**src/rtl/ram_stream_reader_pkg.sv**
```systemverilog
// Shared definitions for the RAM stream reader: FSM encoding and FIFO depth.
package ram_stream_reader_pkg;

  typedef enum logic [1:0] {
    IDLE   = 2'd0,
    RUN    = 2'd1,
    FINISH = 2'd2
  } state_t;

  localparam int FIFO_DEPTH = 2;

endpackage

```
**src/rtl/ram_reader_fifo2.sv**
```systemverilog
// Two-entry synchronous FIFO; simultaneous push and pop are allowed when non-empty.
module ram_reader_fifo2
  import ram_stream_reader_pkg::*;
#(
  parameter int WIDTH = 32
) (
  input  logic             clk,
  input  logic             reset,
  input  logic             push,
  input  logic             pop,
  input  logic [WIDTH-1:0] din,
  output logic [WIDTH-1:0] dout,
  output logic [1:0]       count
);

  logic [WIDTH-1:0] mem [FIFO_DEPTH];
  logic             wr_ptr;
  logic             rd_ptr;

  always_ff @(posedge clk or negedge reset) begin
    if (!reset) begin
      for (int i = 0; i < FIFO_DEPTH; i++) mem[i] <= '0;
      wr_ptr <= 1'b0;
      rd_ptr <= 1'b0;
      count  <= 2'd0;
    end else begin
      if (push) begin
        mem[wr_ptr] <= din;
        wr_ptr      <= ~wr_ptr;
      end
      if (pop) rd_ptr <= ~rd_ptr;
      count <= count + {1'b0, push} - {1'b0, pop};
    end
  end

  assign dout = mem[rd_ptr];

endmodule

```
**src/rtl/ram_stream_reader.sv**
```systemverilog
// Sequential RAM read initiator presenting words on a valid/ready stream with backpressure.
module ram_stream_reader
  import ram_stream_reader_pkg::*;
#(
  parameter int WIDTH = 32,
  parameter int DEPTH = 10
) (
  input  logic             clk,
  input  logic             reset,
  input  logic             start,
  input  logic [DEPTH-1:0] base_addr,
  input  logic [DEPTH:0]   count,
  output logic             busy,
  output logic             done,
  output logic [DEPTH-1:0] ram_address,
  output logic [WIDTH-1:0] ram_din,
  output logic             ram_we,
  output logic             ram_oe,
  input  logic [WIDTH-1:0] ram_dout,
  output logic             m_valid,
  output logic [WIDTH-1:0] m_data,
  output logic             m_last,
  input  logic             m_ready
);

  state_t           state;
  state_t           state_nxt;
  logic [DEPTH-1:0] rd_addr;
  logic [DEPTH:0]   remaining;
  logic [DEPTH:0]   out_left;
  logic             pending;
  logic [1:0]       fifo_cnt;
  logic             pop;
  logic             issue;
  logic [2:0]       credit;
  logic             accept;

  // A read may only be issued if the word it returns is sure to find a FIFO slot.
  assign pop    = m_valid && m_ready;
  assign credit = 3'(fifo_cnt) + 3'(pending) - 3'(pop);
  assign issue  = (state == RUN) && (remaining != '0) && (credit < 3'd2);
  assign accept = (state == IDLE) && start;

  always_comb begin
    state_nxt = state;
    busy      = 1'b0;
    done      = 1'b0;
    case (state)
      IDLE: begin
        if (start) state_nxt = (count == '0) ? FINISH : RUN;
      end
      RUN: begin
        busy = 1'b1;
        if (pop && (out_left == (DEPTH+1)'(1))) state_nxt = FINISH;
      end
      FINISH: begin
        busy      = 1'b1;
        done      = 1'b1;
        state_nxt = IDLE;
      end
      default: state_nxt = IDLE;
    endcase
  end

  always_ff @(posedge clk or negedge reset) begin
    if (!reset) begin
      state     <= IDLE;
      rd_addr   <= '0;
      remaining <= '0;
      out_left  <= '0;
      pending   <= 1'b0;
    end else begin
      state   <= state_nxt;
      pending <= issue;
      if (accept) begin
        rd_addr   <= base_addr;
        remaining <= count;
        out_left  <= count;
      end else begin
        if (issue) begin
          rd_addr   <= rd_addr + DEPTH'(1);
          remaining <= remaining - (DEPTH+1)'(1);
        end
        if (pop) out_left <= out_left - (DEPTH+1)'(1);
      end
    end
  end

  // The RAM's dout is only meaningful the cycle after an issue, so it is captured then.
  ram_reader_fifo2 #(.WIDTH(WIDTH)) u_fifo (
    .clk   (clk),
    .reset (reset),
    .push  (pending),
    .pop   (pop),
    .din   (ram_dout),
    .dout  (m_data),
    .count (fifo_cnt)
  );

  assign m_valid     = (fifo_cnt != 2'd0);
  assign m_last      = m_valid && (out_left == (DEPTH+1)'(1));
  assign ram_address = rd_addr;
  assign ram_oe      = issue;
  assign ram_din     = '0;
  assign ram_we      = 1'b0;

endmodule

```
**config.mk**
```make
export PLATFORM = ihp-sg13g2
export DESIGN_NAME = ram_stream_reader
export DESIGN_NICKNAME = d
export VERILOG_FILES = /design/src/rtl/ram_stream_reader_pkg.sv /design/src/rtl/ram_reader_fifo2.sv /design/src/rtl/ram_stream_reader.sv
export SDC_FILE = /design/constraint.sdc
export NUM_CORES = 1
export LEC_CHECK = 0
export BUFFER_PORTS_ARGS = -buffer_cell sg13g2_buf_1
export CAP_MARGIN = 40
export CORE_UTILIZATION = 54
export CTS_CLUSTER_SIZE = 7
export DETAILED_ROUTE_END_ITERATION = 8
export PLACE_DENSITY = 0.9
export RECOVER_POWER = 100
export SETUP_SLACK_MARGIN = 0.02
export SLEW_MARGIN = 20
export SYNTH_ARGS = -nofsm -noshare
export SYNTH_HDL_FRONTEND = slang
export SYNTH_SLANG_ARGS = --single-unit
```
**constraint.sdc**
```tcl
create_clock -name clk -period 1.4 [get_ports clk]
set_input_delay 0.14 -clock clk [delete_from_list [all_inputs] [get_ports clk]]
set_output_delay 0.14 -clock clk [all_outputs]
set_load 0.02 [all_outputs]
```
**ihp-sg13g2_excerpts/config.mk**
```make
# From ihp-sg13g2/config.mk (excerpt)
# A value set with ?= is a default, which the design's own settings replace.
export DONT_USE_CELLS += \
sg13g2_lgcp_1 \
sg13g2_sighold \
sg13g2_slgcp_1 \
sg13g2_dfrbp_2
export IO_PLACER_V ?= Metal2
export IO_PLACER_H ?= Metal3
export MIN_ROUTING_LAYER    ?= Metal2
export MAX_ROUTING_LAYER    ?= Metal5
```
**ihp-sg13g2_excerpts/tech.lef**
```lef
# From ihp-sg13g2/lef/sg13g2_tech.lef (excerpt)
LAYER Metal1
  TYPE ROUTING ;
  DIRECTION HORIZONTAL ;
  PITCH 0.42 ;
  WIDTH 0.16 ;
END Metal1
LAYER Metal2
  TYPE ROUTING ;
  DIRECTION VERTICAL ;
  PITCH 0.48 ;
  WIDTH 0.20 ;
END Metal2
LAYER Metal3
  TYPE ROUTING ;
  DIRECTION HORIZONTAL ;
  PITCH 0.42 ;
  WIDTH 0.20 ;
END Metal3
LAYER Metal4
  TYPE ROUTING ;
  DIRECTION VERTICAL ;
  PITCH 0.48 ;
  WIDTH 0.20 ;
END Metal4
LAYER Metal5
  TYPE ROUTING ;
  DIRECTION HORIZONTAL ;
  PITCH 0.42 ;
  WIDTH 0.20 ;
END Metal5
# From ihp-sg13g2/lef/sg13g2_stdcell.lef (excerpt)
SITE CoreSite
  CLASS CORE ;
  SIZE 0.48 BY 3.78 ;
END CoreSite
```
**ihp-sg13g2_excerpts/setRC.tcl**
```tcl
# From ihp-sg13g2/setRC.tcl (excerpt)
# Resistance in kohm and capacitance in pF, per um of wire. Final timing uses extracted values instead.
set_layer_rc -layer Metal2 -resistance 2.53519E-03 -capacitance 1.69121E-04
set_layer_rc -layer Metal3 -resistance 1.54329E-03 -capacitance 1.82832E-04
set_layer_rc -layer Metal4 -resistance 6.31424E-04 -capacitance 1.66454E-04
set_layer_rc -layer Metal5 -resistance 6.84051E-04 -capacitance 8.57431E-05
set_wire_rc -signal -resistance 2.07259E-03 -capacitance 1.73072E-04
set_wire_rc -clock -resistance 2.48603E-03 -capacitance 1.44812E-04
```
**ihp-sg13g2_excerpts/cells.lib**
```liberty
/* An excerpt, not the whole library; the values are those that the flow read. It holds, for a
   selection of cell families, the type with the most instances after synthesis of run 1. Some cells
   of the worst setup path after layout of run 1 are included. Delay tables are given for some arcs
   of that path, cut to the rows and columns near its slews and loads. Where several tables fit an
   arc's edges, the slowest sets its delay; tables that set no delay on this path are left out.
   Further tables are examples, with their first few index points only. Everything else is left out.
   */
/* ihp-sg13g2/lib/sg13g2_stdcell_typ_1p20V_25C.lib */
library (sg13g2_stdcell_typ_1p20V_25C) {
  delay_model : table_lookup;
  capacitive_load_unit (1,pf);
  leakage_power_unit : "1pW";
  time_unit : "1ns";
  voltage_unit : "1V";
  nom_temperature : 25;
  nom_voltage : 1.2;
  operating_conditions (sg13g2_stdcell_typ_1p20V_25C) {
    process : 1;
    temperature : 25;
    voltage : 1.2;
  }
  power_lut_template (POWER_7x7ds1) {
    variable_1 : input_transition_time;
    variable_2 : total_output_net_capacitance;
  }
  lu_table_template (TIMING_DELAY_7x7ds1) {
    variable_1 : input_net_transition;
    variable_2 : total_output_net_capacitance;
  }
  power_lut_template (passive_POWER_7x1ds1) {
    variable_1 : input_transition_time;
  }
  cell (sg13g2_a221oi_1) {
    area : 14.5152;
    pin (Y) {
      direction : "output";
      function : "!((A1*A2)+(B1*B2)+C1)";
      timing () {
        related_pin : "B1";
        timing_sense : negative_unate;
        timing_type : combinational;
        when : "(A1 * !A2 * B2 * !C1)";
        cell_fall (TIMING_DELAY_7x7ds1) {
          index_1 ("0.0966, 0.174");
          index_2 ("0.001, 0.0234, 0.039");
          values ( \
            "0.0772352, 0.182867, 0.247744", \
            "0.0973099, 0.22022, 0.288454" \
          );
        }
      }
    }
    pin (A1) {
      direction : "input";
      capacitance : 0.00296655;
    }
    pin (A2) {
      direction : "input";
      capacitance : 0.00300247;
    }
    pin (B1) {
      direction : "input";
      capacitance : 0.00292453;
    }
    pin (B2) {
      direction : "input";
      capacitance : 0.00302059;
    }
    pin (C1) {
      direction : "input";
      capacitance : 0.0028559;
    }
  }
  cell (sg13g2_buf_1) {
    area : 7.2576;
    cell_leakage_power : 110.317;
    pin (X) {
      direction : "output";
      function : "A";
      timing () {
        related_pin : "A";
        timing_sense : positive_unate;
        timing_type : combinational;
        cell_fall (TIMING_DELAY_7x7ds1) {
          index_1 ("0.0186, 0.0966, 0.174, 0.3294");
          index_2 ("0.001, 0.0234, 0.039");
          values ( \
            "0.0526983, 0.107891, 0.142774", \
            "0.0854813, 0.142136, 0.177085", \
            "0.105421, 0.163464, 0.198522", \
            "0.132725, 0.194589, 0.229552" \
          );
        }
      }
    }
    pin (A) {
      direction : "input";
      capacitance : 0.00226339;
    }
  }
  cell (sg13g2_dfrbpq_1) {
    area : 48.9888;
    cell_leakage_power : 510.516;
    pin (Q) {
      direction : "output";
      function : "IQ";
      timing () {
        related_pin : "CLK";
        timing_sense : non_unate;
        timing_type : rising_edge;
        cell_fall (TIMING_DELAY_7x7ds1) {
          index_1 ("0.0186, 0.0966");
          index_2 ("0.001, 0.0234, 0.039");
          values ( \
            "0.154285, 0.209118, 0.243731", \
            "0.191894, 0.246853, 0.281603" \
          );
        }
      }
    }
    pin (CLK) {
      direction : "input";
      capacitance : 0.00276968;
      internal_power () {
        rise_power (passive_POWER_7x1ds1) {
          index_1 ("0.0186, 0.0966, 0.174");
          values ( \
            "0.0110468, 0.0106605, 0.0106869" \
          );
        }
      }
    }
    pin (D) {
      direction : "input";
      capacitance : 0.00141962;
    }
    pin (RESET_B) {
      direction : "input";
      capacitance : 0.00508666;
    }
    ff (IQ,IQN) {
      clear : "RESET_B'";
      clocked_on : "CLK";
      next_state : "D";
    }
  }
  cell (sg13g2_mux2_1) {
    area : 18.144;
    cell_leakage_power : 246.339;
    pin (X) {
      direction : "output";
      function : "(!S*A0)+(S*A1)";
      internal_power () {
        related_pin : "S";
        rise_power (POWER_7x7ds1) {
          index_1 ("0.0186, 0.0966, 0.174");
          index_2 ("0.001, 0.0234, 0.039");
          values ( \
            "0.00907677, 0.00945737, 0.00948487", \
            "0.00898543, 0.00934673, 0.00940513", \
            "0.00895423, 0.00924473, 0.00930633" \
          );
        }
      }
    }
    pin (A0) {
      direction : "input";
      capacitance : 0.00278055;
    }
    pin (A1) {
      direction : "input";
      capacitance : 0.00288461;
    }
    pin (S) {
      direction : "input";
      capacitance : 0.00505031;
    }
  }
  cell (sg13g2_nor2_1) {
    area : 7.2576;
    cell_leakage_power : 82.9235;
    pin (Y) {
      direction : "output";
      function : "!(A+B)";
    }
    pin (A) {
      direction : "input";
      capacitance : 0.00304068;
    }
    pin (B) {
      direction : "input";
      capacitance : 0.00291906;
    }
  }
  cell (sg13g2_nor4_2) {
    area : 21.7728;
    pin (Y) {
      direction : "output";
      function : "!(A+B+C+D)";
      timing () {
        related_pin : "C";
        timing_sense : negative_unate;
        timing_type : combinational;
        cell_rise (TIMING_DELAY_7x7ds1) {
          index_1 ("0.0186, 0.0966");
          index_2 ("0.001, 0.0468");
          values ( \
            "0.0914896, 0.366506", \
            "0.115165, 0.392629" \
          );
        }
      }
    }
    pin (A) {
      direction : "input";
      capacitance : 0.00575888;
    }
    pin (B) {
      direction : "input";
      capacitance : 0.00571716;
    }
    pin (C) {
      direction : "input";
      capacitance : 0.00567206;
    }
    pin (D) {
      direction : "input";
      capacitance : 0.00553397;
    }
  }
  cell (sg13g2_o21ai_1) {
    area : 9.072;
    cell_leakage_power : 126.64;
    pin (Y) {
      direction : "output";
      function : "!((A1+A2)*B1)";
    }
    pin (A1) {
      direction : "input";
      capacitance : 0.00337155;
    }
    pin (A2) {
      direction : "input";
      capacitance : 0.0033406;
    }
    pin (B1) {
      direction : "input";
      capacitance : 0.00320963;
    }
  }
  cell (sg13g2_or3_2) {
    area : 14.5152;
    pin (X) {
      direction : "output";
      function : "(A+B+C)";
      timing () {
        related_pin : "B";
        timing_sense : positive_unate;
        timing_type : combinational;
        cell_fall (TIMING_DELAY_7x7ds1) {
          index_1 ("0.0186, 0.0966");
          index_2 ("0.001, 0.0468");
          values ( \
            "0.162252, 0.253196", \
            "0.19095, 0.282222" \
          );
        }
      }
    }
    pin (A) {
      direction : "input";
      capacitance : 0.00258569;
    }
    pin (B) {
      direction : "input";
      capacitance : 0.00252154;
    }
    pin (C) {
      direction : "input";
      capacitance : 0.00239671;
    }
  }
}
```
## The excerpt's cells in the synthesized netlist of run 1

Instances and area:

| library cell | number | total area (um2) |
|---|---|---|
| mux2_1 | 105 | 1,905.1 |
| dfrbpq_1 | 103 | 5,045.8 |
| buf_1 | 54 | 391.9 |
| nor2_1 | 26 | 188.7 |
| o21ai_1 | 24 | 217.7 |
| a221oi_1 | 8 | 116.1 |
| nor4_2 | 4 | 87.1 |
| or3_2 | 1 | 14.5 |
| types not in the excerpt (26) | 139 | 1,424.0 |
| total | 464 | 9,391.1 |

## Worst setup path after layout of run 1, arc by arc

Extracted parasitics: loads include the wires, and delays are computed at the effective capacitance, not at the whole load.

| start of the path | value |
|---|---|
| path type | register -> register |
| clock arrival at the launching flip-flop | 0.3376 ns |

Arcs:

| library cell | arc | transitions | input wire delay (ns) | input transition (ns) | fanout | load (pF) | arc delay (ns) | arrival at the output (ns) |
|---|---|---|---|---|---|---|---|---|
| dfrbpq_1 | CLK -> Q | rise -> fall | 0.0000 | 0.0375 | 2 | 0.0113 | 0.1885 | 0.5261 |
| or3_2 | B -> X | fall -> fall | 0.0001 | 0.0431 | 2 | 0.0120 | 0.1932 | 0.7194 |
| nor4_2 | C -> Y | fall -> rise | 0.0002 | 0.0534 | 2 | 0.0102 | 0.1577 | 0.8773 |
| a221oi_1 | B1 -> Y | rise -> fall | 0.0002 | 0.1453 | 2 | 0.0083 | 0.1280 | 1.0055 |
| buf_1 | A -> X | fall -> fall | 0.0001 | 0.1023 | 1 | 0.0047 | 0.0963 | 1.1018 |
| buf_1 | A -> X | fall -> fall | 0.0000 | 0.0269 | 1 | 0.0080 | 0.0734 | 1.1753 |
| buf_1 | A -> X | fall -> fall | 0.0001 | 0.0339 | 1 | 0.0093 | 0.0796 | 1.2550 |
| buf_1 | A -> X | fall -> fall | 0.0002 | 0.0379 | 1 | 0.0068 | 0.0752 | 1.3304 |
| buf_1 | A -> X | fall -> fall | 0.0001 | 0.0308 | 1 | 0.0035 | 0.0640 | 1.3945 |
| buf_1 | A -> X | fall -> fall | 0.0000 | 0.0214 | 1 | 0.0038 | 0.0607 | 1.4553 |
| buf_1 | A -> X | fall -> fall | 0.0000 | 0.0219 | 1 | 0.0045 | 0.0626 | 1.5180 |
| buf_1 | A -> X | fall -> fall | 0.0000 | 0.0237 | 1 | 0.0079 | 0.0718 | 1.5898 |
| buf_2 | A -> X | fall -> fall | 0.0002 | 0.0335 | 1 | 0.0097 | 0.0796 | 1.6696 |

| end of the path | value |
|---|---|
| arrival time | 1.6698 ns |
| required time | 1.6240 ns |
| setup slack | -0.0458 ns |

==> reports/metrics.csv, run 1 <==
metric,value,unit
clk_latency,0.34,ns
synth-seq-cells,103,
power_density,1158,nW/µm²
syn2layout_area_growth,26.58,%
syn_area,9391,µm²
clk_pin_slew,0.04,ns
n_tap_cell,0,
fmax,691.7,MHz
yosysWarnings,1,
crit_path_start_kind,register,
dp.cells,600,
grt_overflow,0,
critical_path.most_common_cell,buf_1,
dr.pass1.iters,4,
rr_startpoint,remaining[4],
dieWidth,166.9,µm
ctsHtreeMaxLevel,4,
drv_slew,0,
worstPathCellList,"or3_2, nor4_2, a221oi_1, buf_1, buf_1, buf_1, buf_1, buf_1, buf_1, buf_1, buf_1, buf_2",
p_total,13.77,mW
relSlewSlack,83.49,%
crit_type,register to register,
synthFlopType,dfrbpq_1,
finalCritPeriodShare,103.3,%
num_vias,4299,
setup.worst_path.start,remaining[4],
path_buf_inv,9,
layout-drive-gt1-share,7.461,%
rr_worst_depth,12,
period_needed,1.446,ns
start_util,55.56,%
critPathMaxStageDelay,0.19,ns
die_area,27850,µm²
num_rows,34,
violations,"fanout limit, setup timing",
status,finished with violations,
regToRegSetupSlack,-0.05,ns
hold_path.class,input pin to register,
grt_pass1_vias,4365,
ctsLongestPathBuffers,2,
finalNonFillerCells,697,
antenna_found_initial,0,
finalWeightedCongestion,0.5577,
io_buffers,103,
final_common_cell,buf_1,
wl_per_cell,29.66,µm
drv_cap,0,
core-area,16900,µm²
drc,0,
cts_buffers,17,
cp_top_family,buffers and inverters,
seq_area_frac_synth,53.73,%
cts_tree,built,
cp_slowest_cell,dfrbpq_1,
antenna_cells,0,
synth_cell_types,34,
required,1.62,ns
crit_cells,12,
cts-root-buf,buf_4,
die_h,166.9,µm
rr_endpoint,pending,
cts_sinks,103,
power_leakage,411.4,nW
track_usage,9.457,%
ant_nets,0,
final_nets,747,
dp_hpwl,14.52,mm
setup.worst_path.end,pending,
final_cell_mix,"buf_1 (184), mux2_1 (105), dfrbpq_1 (94)",
num_io_pins,137,
setup_viol,6,
drv_fanout,1,
layout_setup_ws,-0.04580,ns
viasPerCell,6.168,
path_max_fanout,2,
grt_max_degree,17,
arrival,1.67,ns
drt_iter0_drc,353,
grt_pass1_wl,30.25,mm
routed_wirelength,20.67,mm
hold_viol,0,
rsz0062_at_grt,true,
avgSynthCellArea,20.24,µm²
syn_inst,464,
clock_skew,0.007944,ns
endpoint_kind,register,
max-vdd-ir-drop,14.37,mV
worst_pin_slew,0.4141,ns
how the worst min path moves through the flow:
stage                             start              to  cells after the start
final                       ram_dout[7]   u_fifo.mem[7]                      2
after global routing        ram_dout[7]  u_fifo.mem[39]                      2
after CTS                  ram_dout[21]  u_fifo.mem[21]                      2
after detailed placement  u_fifo.wr_ptr   u_fifo.wr_ptr                      1
after global placement    u_fifo.wr_ptr   u_fifo.wr_ptr                      1
after floorplan                   reset     out_left[0]                      0
sequential cells by signal (all words and copies together), names as in the netlist:
| signal | flops |
|---|---|
| u_fifo.mem | 64 |
| out_left | 11 |
| remaining | 11 |
| ram_address | 10 |
| state | 2 |
| u_fifo.count | 2 |
| pending | 1 |
| u_fifo.rd_ptr | 1 |
| u_fifo.wr_ptr | 1 |
through the flow:
step / hold WS, ns / instance area, µm² / setup TNS [ns] / setup slack (ns) / utilization, %
3_3_place_gp: 0.2794 / 10370 / 0 / 0.09696 / 61.32
3_5_place_dp: 0.2923 / 10370 / 0 / 0.01401 / 61.32
4_1_cts: 0.0002217 / 11580 / -0.09153 / -0.04840 / 68.54
6_report: 0.01604 / 11890 / -0.1644 / -0.04580 / 70.33
2_1_floorplan: 0.2356 / 9624 / 0 / 0.1841 / -
5_1_grt: 0.005876 / 11890 / -1.940 / -0.1147 / 70.33
cells in the mapped netlist (all sizes together) (6+ instances only):
cell type    n  area [µm²]
nor2b        7       63.50
nor4         9       141.5
o21ai       24       217.7
nand4        8       87.09
nor3        12       108.9
mux2       105        1905
dfrbpq     103        5046
a221oi       8       116.1
a22oi        7       75.94
nor2        26       188.7
xnor2        7       101.6
nand2       16       116.1
and2         7       63.50
nand2b       6       59.88
buf         63       555.2
inv         17       92.53
layer usage:
layer,GRT usage (%),wire length [µm],vias up
Metal5,0,23,-
Metal4,0.3272,1024,6
Metal3,13.41,8181,169
Metal2,25.63,11440,2006
Metal1,-,-,2118
power breakdown:
part | internal, mW | switching (mW)
logic | 2.97 | 2.57
registers | 6.01 | 0.620
clock network | 0.883 | 0.718
total | 9.86 | 3.91
logic make-up (layout without fill, tap and decap cells):
group / after synthesis / count (layout) / synth area share [%]
flip-flops: 103 / 103 / 53.73
other: 1 / 33 / 0.07728
multiplexers: 105 / 105 / 20.29
buffers and inverters: 80 / 281 / 6.897
XOR/XNOR: 10 / 10 / 1.546
AO/OA/AOI/OAI: 49 / 49 / 5.523
AND/OR/NAND/NOR: 116 / 116 / 11.94
area by class of cell:
| class | count | area (µm²) |
|---|---|---|
| timing repair buffer | 238 | 2341 |
| clock buffer | 17 | 391.9 |
| multi-input combinational | 280 | 3712 |
| sequential | 103 | 5062 |
| tie | 33 | 239.5 |
| fill | 704 | 5015 |
| clock inverter | 9 | 48.99 |
| inverter | 17 | 92.53 |
what timing repair did:
action / CTS / global route
resized for setup: 24 / 18
setup buffers: 27 / 12
hold buffers: 27 / 10
endpoints found under the hold margin: 38 / 18
pin swaps: 7 / 12
endpoints found under the setup margin: 22 / 25
No activity file was read; power rests on OpenSTA's default activity.
==> run 2, diff against run 1 <==
--- a/config.mk
+++ b/config.mk
@@ -11,7 +11,7 @@
 export CTS_CLUSTER_SIZE = 7
 export DETAILED_ROUTE_END_ITERATION = 8
 export PLACE_DENSITY = 0.9
-export RECOVER_POWER = 100
+export REMOVE_ABC_BUFFERS = 1
 export SETUP_SLACK_MARGIN = 0.02
 export SLEW_MARGIN = 20
 export SYNTH_ARGS = -nofsm -noshare
==> reports/metrics.csv, run 2 (synthesized netlist as in run 1, its figures left out) <==
metric,value,unit
final_cell_mix,"buf_1 (166), mux2_1 (105), dfrbpq_1 (96)",
die_h,166.9,µm
viasPerCell,6.117,
num_vias,4178,
crit_path_start_kind,register,
antenna_found_initial,0,
metal2_length,10.99,mm
drv_fanout,1,
power_leakage,418.3,nW
cts_buffers,17,
rr_endpoint,ram_address[3],
layout_setup_ws,-0.04972,ns
cts_tree,built,
drv_cap,0,
grt_overflow,0,
ctsHtreeMaxLevel,4,
worst_pin_slew,0.2567,ns
drv_slew,0,
clock_skew,0.008185,ns
setup.worst_path.end,ram_oe,
antenna_cells,0,
n_tap_cell,0,
rsz0062_at_grt,true,
hold_viol,0,
multi_input_area,3725,µm²
max_flop_register,u_fifo.mem,
largest_reg_flops,64,
p_total,13.50,mW
period_needed,1.450,ns
status,finished with violations,
io_buffers,103,
ctsLongestPathBuffers,2,
hold_slack,0.01481,ns
grt_max_degree,17,
dr.pass1.iters,4,
reg_top3,"u_fifo.mem x64, out_left x11, remaining x11",
clk_pin_slew,0.04,ns
path_max_fanout,4,
setup_viol,4,
syn2layout_area_growth,24.94,%
routed_wirelength,20.00,mm
cts_sinks,103,
clk_latency,0.35,ns
pre_cts_ws,-0.009847,ns
rr_worst_depth,8,
hp-start,count[3],
required,1.26,ns
cts-root-buf,buf_4,
num_io_pins,137,
wl_metal3,8.467,mm
track_usage,9.309,%
arrival,1.31,ns
hold_path.class,input pin to register,
finalCritPeriodShare,103.6,%
final_common_cell,buf_1,
grt_pass1_vias,4375,
start_util,55.56,%
crit_type,register to primary output,
ff_latch_area,5059,µm²
finalWeightedCongestion,0.5968,
power_density,1150,nW/µm²
setup.worst_path.start,u_fifo.count[0],
num_rows,34,
core-area,16900,µm²
drc,0,
wl_per_cell,29.28,µm
layout-drive-gt1-share,8.492,%
max-vdd-ir-drop,12.42,mV
regToRegSetupSlack,-0.02,ns
grt_pass1_wl,30.03,mm
metal4_length,535,µm
drt_iter0_drc,248,
violations,"fanout limit, setup timing",
post-route-util,69.42,%
final_nets,733,
relSlewSlack,89.76,%
die_area,27850,µm²
ant_nets,0,
endpoint_kind,primary output,
fmax,689.8,MHz
fillers,718,
dp_hpwl,14.25,mm
rr_startpoint,u_fifo.count[0],
dieWidth,166.9,µm
-- run 2: timing repair --
item	in CTS	in global routing
hold buffers	26	9
gates resized for setup	15	20
endpoints found under the hold margin	37	15
setup buffers	19	9
pin swaps	6	10
endpoints found under the setup margin	10	25
-- run 2: stage by stage --
| stage | std cells | cell area, µm² | TNS (ns) |
|---|---|---|---|
| floorplan | 433 | 9068 | -34.94 |
| global placement | 596 | 10310 | 0 |
| detailed placement | 596 | 10310 | -0.009847 |
| CTS | 667 | 11410 | -0.04922 |
| global route | 683 | 11730 | -0.8577 |
| finish | 683 | 11730 | -0.09436 |
-- run 2: layout make-up --
class | instances | area share [%]
Timing Repair Buffer | 224 | 18.56
Multi-Input combinational cell | 280 | 31.75
Clock buffer | 17 | 3.340
Sequential cell | 103 | 43.11
Clock inverter | 9 | 0.4175
Inverter | 17 | 0.7886
Tie cell | 33 | 2.041
-- run 2: how the worst min path moves through the flow --
stage	end	depth (start not counted)
after global routing	u_fifo.mem[51]	2
after global placement	u_fifo.wr_ptr	1
after detailed placement	u_fifo.wr_ptr	1
after CTS	u_fifo.mem[18]	2
after floorplan	out_left[0]	0
final	out_left[3]	3
-- run 2: power by group --
group	switching [mW]	internal (mW)
clock network	0.726	0.883
logic	2.44	2.79
registers	0.647	6.00
-- run 2: metal layers --
metal,vias up,global-route usage [%],part of all wire [%]
Metal1,2084,-,-
Metal2,1973,24.08,55
Metal3,119,14.31,42
Metal4,2,0,2.7
Metal5,-,0,0.010
-- run 2: critical path: stages, from the launching register on --
cell	delay (ns)
dfrbpq_2	0.20
nor2b_2	0.10
or2_1	0.14
a221oi_1	0.22
buf_4	0.17
buf_8	0.08
buf_8	0.07
